`src/rtl/nibble_serial_adder_pkg.sv`:
```
// rtl/nibble_serial_adder_pkg.sv - shared slice width and FSM state encoding
package nibble_serial_adder_pkg;

    localparam int SLICE_W = 4;

    typedef enum logic [1:0] {
        ST_IDLE = 2'd0,
        ST_RUN  = 2'd1,
        ST_DONE = 2'd2
    } state_t;

endpackage

```
`src/rtl/nibble_serial_adder.sv`:
```
// rtl/nibble_serial_adder.sv - multi-cycle wide adder sequencing one 4-bit slice
module nibble_serial_adder
    import nibble_serial_adder_pkg::*;
#(
    parameter int NIBBLES = 4
) (
    input  logic                       clk,
    input  logic                       rst,
    input  logic                       start,
    input  logic [SLICE_W*NIBBLES-1:0] op_a,
    input  logic [SLICE_W*NIBBLES-1:0] op_b,
    input  logic                       cin,
    output logic                       busy,
    output logic                       done,
    output logic [SLICE_W*NIBBLES-1:0] sum,
    output logic                       cout,
    output logic [SLICE_W-1:0]         add_a,
    output logic [SLICE_W-1:0]         add_b,
    output logic                       add_ci,
    input  logic [SLICE_W-1:0]         add_s,
    input  logic                       add_co
);

    localparam int W     = SLICE_W * NIBBLES;
    localparam int IDX_W = (NIBBLES > 1) ? $clog2(NIBBLES) : 1;
    localparam logic [IDX_W-1:0] LAST_IDX = IDX_W'(NIBBLES - 1);

    state_t           state_q, state_d;
    logic [IDX_W-1:0] idx_q;
    logic             carry_q;
    logic [W-1:0]     a_reg, b_reg, work_q, sum_q, sum_next;
    logic             cout_q;

    // Next-state logic: accept start only when not running, leave RUN after the top nibble.
    always_comb begin
        state_d = state_q;
        case (state_q)
            ST_IDLE: if (start) state_d = ST_RUN;
            ST_RUN:  if (idx_q == LAST_IDX) state_d = ST_DONE;
            ST_DONE: state_d = start ? ST_RUN : ST_IDLE;
            default: state_d = ST_IDLE;
        endcase
    end

    // State register.
    always_ff @(posedge clk) begin
        if (rst) state_q <= ST_IDLE;
        else     state_q <= state_d;
    end

    // Final result: nibbles collected so far with the slice output in the top position.
    always_comb begin
        sum_next = work_q;
        sum_next[W-SLICE_W +: SLICE_W] = add_s;
    end

    // Datapath: latch operands on start, then collect one slice result per RUN cycle.
    always_ff @(posedge clk) begin
        if (rst) begin
            idx_q   <= '0;
            carry_q <= 1'b0;
            a_reg   <= '0;
            b_reg   <= '0;
            work_q  <= '0;
            sum_q   <= '0;
            cout_q  <= 1'b0;
        end else begin
            case (state_q)
                ST_IDLE, ST_DONE: begin
                    if (start) begin
                        a_reg   <= op_a;
                        b_reg   <= op_b;
                        carry_q <= cin;
                        idx_q   <= '0;
                    end
                end
                ST_RUN: begin
                    work_q[{idx_q, 2'b00} +: SLICE_W] <= add_s;
                    carry_q <= add_co;
                    if (idx_q == LAST_IDX) begin
                        sum_q  <= sum_next;
                        cout_q <= add_co;
                        idx_q  <= '0;
                    end else begin
                        idx_q <= idx_q + IDX_W'(1);
                    end
                end
                default: ;
            endcase
        end
    end

    // Slice inputs come from the latched operands only, so live operand changes are harmless.
    always_comb begin
        add_a  = a_reg[{idx_q, 2'b00} +: SLICE_W];
        add_b  = b_reg[{idx_q, 2'b00} +: SLICE_W];
        add_ci = carry_q;
        busy   = (state_q == ST_RUN);
        done   = (state_q == ST_DONE);
        sum    = sum_q;
        cout   = cout_q;
    end

endmodule

```
`config.mk`:
```
export PLATFORM = asap7
export DESIGN_NAME = nibble_serial_adder
export DESIGN_NICKNAME = d
export VERILOG_FILES = /design/src/rtl/nibble_serial_adder_pkg.sv /design/src/rtl/nibble_serial_adder.sv
export SDC_FILE = /design/constraint.sdc
export NUM_CORES = 1
export LEC_CHECK = 0
export BUFFER_PORTS_ARGS = -buffer_cell BUFx2_ASAP7_75t_R
export CORE_ASPECT_RATIO = 1.4
export CORE_MARGIN = 1
export CORE_UTILIZATION = 60
export CORNER = TC
export DETAILED_ROUTE_END_ITERATION = 12
export GPL_TIMING_DRIVEN = 0
export PLACE_DENSITY = 0.87
export SETUP_SLACK_MARGIN = 20.0
export SYNTH_ARGS = -nofsm -noshare
export SYNTH_HDL_FRONTEND = slang
export SYNTH_SLANG_ARGS = --single-unit
```
`constraint.sdc`:
```
# times in ps, capacitances in fF
create_clock -name clk -period 480 [get_ports clk]
set_input_delay 48 -clock clk [delete_from_list [all_inputs] [get_ports clk]]
set_output_delay 48 -clock clk [all_outputs]
set_load 2 [all_outputs]
```
==> impl_metrics.json, run 1 <==
{
  "status": "complete, no violations",
  "endpoint_kind": "output port",
  "grtUsageTotal_pct": 9.80,
  "route.final.wire_length_um": 866,
  "post_cts.repair.setup_buffers": 0,
  "dp.cells": 467,
  "hold_class": "primary input to flop",
  "rsz0062_at_grt": "false",
  "ant_nets": 0,
  "critical_path_class": "flop to output port",
  "cts_tree": "done",
  "route.top_layer_used": "M5",
  "fin_nets": 446,
  "firstDrtPassIters": 4,
  "num_vias": 3178,
  "fillCellCount": 374,
  "areaGrowthSynthToFinish_pct": 19.3,
  "hold_path.startpoint": "op_b[2]",
  "grt_pass1_vias": 3120,
  "start_util_pct": 61.8,
  "power_frac_clock_pct": 30.6,
  "n_antenna_cell": 0,
  "fin_setup_tns_ps": 0,
  "swShare_pct": 26.7,
  "synthCells": 326,
  "p_sw_mw": 0.0911,
  "crit_family": "buffers and inverters",
  "sequentialPowerShare_pct": 52.7,
  "core-area_um2": 72.3,
  "power.internal_mw": 0.250,
  "drt-vias-per-instance": 6.57,
  "ys_seq_area_share_pct": 43.1,
  "combPwrFrac_pct": 16.7,
  "grt_max_degree": 11,
  "numCtsBuffers": 9,
  "worstSkewPairLatency_ps": 63,
  "r2r-start": "idx_q[1]$_SDFFE_PP0P_",
  "io_buffer_count": 67,
  "cts_root_buffer": "BUFx2",
  "arrival_ps": 305,
  "grt_first_pass_wirelength_mm": 1.42,
  "crit_buf_inv": 3,
  "drive_above_1_share_pct": 44.6,
  "path_cells": "INVx1, BUFx2, OA211x2, AO21x1, BUFx2",
  "slew_violations": 0,
  "cp_common_cell": "BUFx2",
  "wl_m3_um": 453,
  "yosys.cell_types.count": 29,
  "drt_iter0_drc": 84,
  "power.density_nw_per_um2": 6390,
  "dieArea_um2": 113,
  "die_w_um": 9.29,
  "gr-total-overflow": 0,
  "power_leakage_nw": 47.0,
  "row_count": 37,
  "clockBufferDepth": 2,
  "start_kind": "flop",
  "timing.fmax_mhz": 2830,
  "wl_per_cell_um": 1.79,
  "post-route-util_pct": 73.7,
  "mostFrequentLayoutCells": "BUFx2, DFFHQNx1, OA211x2",
  "gp_congestion": 0.554,
  "cp.required_ps": 432,
  "ys_ff_latch": 66,
  "slew_headroom_pct": 80.1,
  "finalClockSkew_ps": 4.99,
  "min_to": "b_reg[2]$_SDFFE_PP0P_",
  "path_clk_slew_ps": 32,
  "ir_worst_vdd_uv": 1590,
  "critPathMaxFanout": 10,
  "m2_length_um": 295,
  "synth_area_um2": 44.7,
  "htree_levels": 3,
  "layout.cells.non_filler": 484,
  "worstReg2RegEnd": "work_q[8]$_SDFFE_PP0P_",
  "layout_commonest_cell": "BUFx2",
  "hold_violations": 0,
  "reg2reg_slack_ps": 238,
  "ys_warn_count": 1,
  "maxCapViolCount": 0,
  "worst_pin_slew_ps": 63.6,
  "max_stage_delay_ps": 80,
  "period_needed_ps": 353,
  "io_pins": 69,
  "cts.sinks": 66,
  "period_share_pct": 73.5,
  "syn_area_per_cell_um2": 0.137,
  "holdPathStages": 2,
  "synth_nets": 367,
  "die_y_um": 12.2,
  "wl_m4_um": 83,
  "drc": 0,
  "cp_slowest_cell": "DFFHQNx1",
  "r2r_cells": 4,
  "dp_hpwl_um": 649,
  "finalSetupViolCount": 0
}
## timing repair
item / CTS / global route
gates resized for setup: 0 / 0
hold buffers: 1 / 0
endpoints found under the hold margin: 2 / 0
## power groups by stage
stage	combinational [mW]	clock (mW)	sequential [mW]
finish	0.0570	0.104	0.180
global route	0.0599	0.109	0.180
CTS	0.0571	0.103	0.180
global placement	0.0561	0	0.186
floorplan	0.0427	0	0.186
detailed placement	0.0566	0	0.186
## cell type report
| type | instances | area [um^2] | area share (%) |
|---|---|---|---|
| Tap cell | 74 | 2.16 | 4.05 |
| Sequential cell | 66 | 19.2 | 36.1 |
| Multi-Input combinational cell | 184 | 20.5 | 38.4 |
| Buffer | 32 | 2.95 | 5.53 |
| Clock buffer | 16 | 1.52 | 2.85 |
| Inverter | 44 | 2.01 | 3.78 |
| Timing Repair Buffer | 68 | 4.96 | 9.30 |
## Yosys cell counts
library cell  instances  share of area (%)
BUFx4f                1               0.26
OA211x2              50                 13
INVx3                 1               0.16
AND2x2                3               0.59
AND5x1                1               0.26
AND3x1                3               0.59
AOI21x1               1               0.26
OR4x1                 2               0.46
INVx1                42                4.1
OA21x2                1               0.23
NAND2x1              40                7.8
OR2x2                 8                1.6
OR3x1                 2               0.39
AOI211x1             20                7.8
AO21x1                9                1.8
BUFx12f               1               0.59
AO221x1               1               0.33
OR5x1                 8                2.1
BUFx3                11                2.2
BUFx2                16                2.6
AND4x2                1               0.26
AND4x1               21                4.8
NAND2x2               1               0.33
OAI21x1               8                2.1
BUFx6f                3               0.98
INVx5                 1               0.23
DFFHQNx1             66                 43
OA31x2                1               0.49
NOR2x1                3               0.59
## routing by layer
metal,up-vias,track usage [%]
M5,0,4.19
M2,1643,18.3
M4,44,3.76
M7,-,0
M3,184,21.4
M6,0,0
M1,1307,-
## kinds of logic after synthesis
group	count (synthesis)	share of synthesized area (%)
simple gates	93	19.8
compound gates	91	26.1
buf+inv	76	11.1
flops	66	43.1
## worst max path at each step
stage / startpoint / to / slack [ps] / cells past startpoint
after global placement: idx_q[1]$_SDFFE_PP0P_ / add_a[0] / 208 / 5
after global routing: idx_q[1]$_SDFFE_PP0P_ / add_b[2] / 116 / 5
after CTS: idx_q[1]$_SDFFE_PP0P_ / add_a[2] / 130 / 5
after floorplan: idx_q[1]$_SDFFE_PP0P_ / add_a[0] / 239 / 4
after detailed placement: idx_q[1]$_SDFFE_PP0P_ / add_a[3] / 206 / 5
final: idx_q[1]$_SDFFE_PP0P_ / add_a[2] / 127 / 5
## stage by stage
step | cell area (um^2) | hold slack (ps) | setup WS [ps] | total power, mW
after global routing | 53.3 | 5.21 | 116 | 0.349
after floorplan | 44.7 | 55.7 | 239 | 0.228
final | 53.3 | 11.4 | 127 | 0.341
after global placement | 51.7 | 57.6 | 208 | 0.242
after detailed placement | 51.7 | 58.0 | 206 | 0.243
after CTS | 53.3 | 10.7 | 130 | 0.340
Power figures use the tool's default switching activity.
==> run 2: changes to the inputs <==
CORE_UTILIZATION = 56   (was 60)
PLACE_DENSITY = 0.82   (was 0.87)
clock period = 335 ps   (was 480 ps; I/O delays follow)
==> impl_metrics.json, run 2 (same netlist as run 1, synthesis figures left out) <==
{
  "die_w_um": 9.55,
  "power.internal_mw": 0.363,
  "place_area_um2": 51.8,
  "max_stage_delay_ps": 59,
  "design_area_um2": 55.9,
  "cp_slowest_cell": "DFFHQNx1",
  "ir_worst_vdd_uv": 2640,
  "dp.cells": 469,
  "combPwrFrac_pct": 18.0,
  "layout_setup_ws_ps": 32.5,
  "io_buffer_count": 67,
  "finalSetupViolCount": 0,
  "n_antenna_cell": 0,
  "hold_class": "primary input to flop",
  "cp.required_ps": 302,
  "die_y_um": 12.6,
  "core-area_um2": 77.0,
  "areaGrowthSynthToFinish_pct": 25.2,
  "endpoint_kind": "output port",
  "dieArea_um2": 120,
  "cts_tree": "done",
  "arrival_ps": 269,
  "wl_per_cell_um": 1.72,
  "wl_m4_um": 88,
  "layout.cells.non_filler": 520,
  "ant_nets": 0,
  "hold_violations": 0,
  "num_vias": 3400,
  "p_sw_mw": 0.132,
  "swShare_pct": 26.7,
  "gr-total-overflow": 0,
  "critPathMaxFanout": 10,
  "period_needed_ps": 303,
  "path_clk_slew_ps": 33,
  "clockBufferDepth": 2,
  "cts.sinks": 66,
  "drive_above_1_share_pct": 48.9,
  "path_cells": "BUFx6f, BUFx3, NAND2x1, OA211x2, AO21x1, BUFx2",
  "worst_pin_slew_ps": 62.5,
  "drt_iter0_drc": 52,
  "grt_util_m2_pct": 18.8,
  "drt-vias-per-instance": 6.54,
  "grtUsageTotal_pct": 9.76,
  "row_count": 38,
  "route.final.wire_length_um": 894,
  "worstSkewPairLatency_ps": 63,
  "critical_path_class": "flop to output port",
  "grt_max_degree": 11,
  "reg2reg_slack_ps": 112,
  "io_pins": 69,
  "m2_length_um": 299,
  "maxCapViolCount": 0,
  "crit_family": "buffers and inverters",
  "sequentialPowerShare_pct": 51.9,
  "rsz0062_at_grt": "true",
  "grt_pass1_vias": 3360,
  "timing.fmax_mhz": 3310,
  "firstDrtPassIters": 4,
  "mostFrequentLayoutCells": "BUFx2, DFFHQNx1, OA211x2",
  "power_frac_clock_pct": 30.1,
  "wl_m3_um": 467,
  "drc": 0,
  "fin_nets": 480,
  "start_kind": "flop",
  "layout_commonest_cell": "BUFx2",
  "slew_violations": 0,
  "grt-busiest-layer": "M3",
  "grt_first_pass_wirelength_mm": 1.50,
  "power.density_nw_per_um2": 8850,
  "crit_buf_inv": 3,
  "grtUsagem4_pct": 4.51,
  "preCtsSetupSlack_ps": 74.6,
  "start_util_pct": 58.0,
  "cts_root_buffer": "BUFx2",
  "gr-usage-m3_pct": 20.4,
  "gp_congestion": 0.548,
  "htree_levels": 3,
  "status": "complete, no violations",
  "dp_hpwl_um": 646,
  "numCtsBuffers": 9,
  "period_share_pct": 90.3,
  "power_leakage_nw": 49.7,
  "finalClockSkew_ps": 6.08,
  "slew_headroom_pct": 80.5,
  "fin_setup_tns_ps": 0
}
-- run 2: worst min-delay path, stage by stage --
cell,delay (ps)
BUFx2,20
AND5x1,22
AO21x1,17
-- run 2: what timing repair did --
| item | in CTS | in global routing |
|---|---|---|
| hold buffers | 33 | 1 |
| gates cloned | 0 | 0 |
| endpoints found under the hold margin | 34 | 2 |
| gates resized for setup | 0 | 3 |
| setup endpoints to repair | 8 | 8 |
| setup buffers | 1 | 0 |
-- run 2: per-layer routing --
| layer | vias to the layer above | share of wire (%) |
|---|---|---|
| M1 | 1375 | - |
| M2 | 1790 | 33 |
| M3 | 190 | 52 |
| M4 | 45 | 9.8 |
| M5 | 0 | 4.4 |
| M6 | 0 | 0 |
| M7 | - | 0 |
-- run 2: cell type report --
cell class                      count  area (um^2)
Fill cell                         399         21.1
Tap cell                           76         2.22
Multi-Input combinational cell    184         20.5
Buffer                             32         3.00
Sequential cell                    66         19.2
Timing Repair Buffer              102         7.45
Clock buffer                       16         1.52
Inverter                           44         2.01
-- run 2: final timing paths --
kind / from / to / cells after the start
worst min register to register: sum[3]$_SDFFE_PP0P_ / sum[3]$_SDFFE_PP0P_ / 1
worst max-delay path: idx_q[0]$_SDFFE_PP0P_ / add_b[2] / 6
worst min-delay path: add_s[3] / work_q[3]$_SDFFE_PP0P_ / 3
worst max register to register: idx_q[0]$_SDFFE_PP0P_ / work_q[4]$_SDFFE_PP0P_ / 5
-- run 2: per-stage QoR --
stage	hold WS [ps]	util, %	total power [mW]
3_3_place_gp	57.4	67.2	0.348
5_1_grt	5.76	72.6	0.508
6_report	11.4	72.6	0.495
2_1_floorplan	52.9	-	0.327
3_5_place_dp	57.9	67.2	0.348
4_1_cts	0.696	72.4	0.494
-- run 2: power groups by stage --
stage | registers, mW | logic (mW) | clock network [mW]
finish | 0.257 | 0.0889 | 0.149
global route | 0.258 | 0.0931 | 0.157
CTS | 0.257 | 0.0881 | 0.149
detailed placement | 0.267 | 0.0809 | 0
global placement | 0.267 | 0.0806 | 0
floorplan | 0.266 | 0.0611 | 0
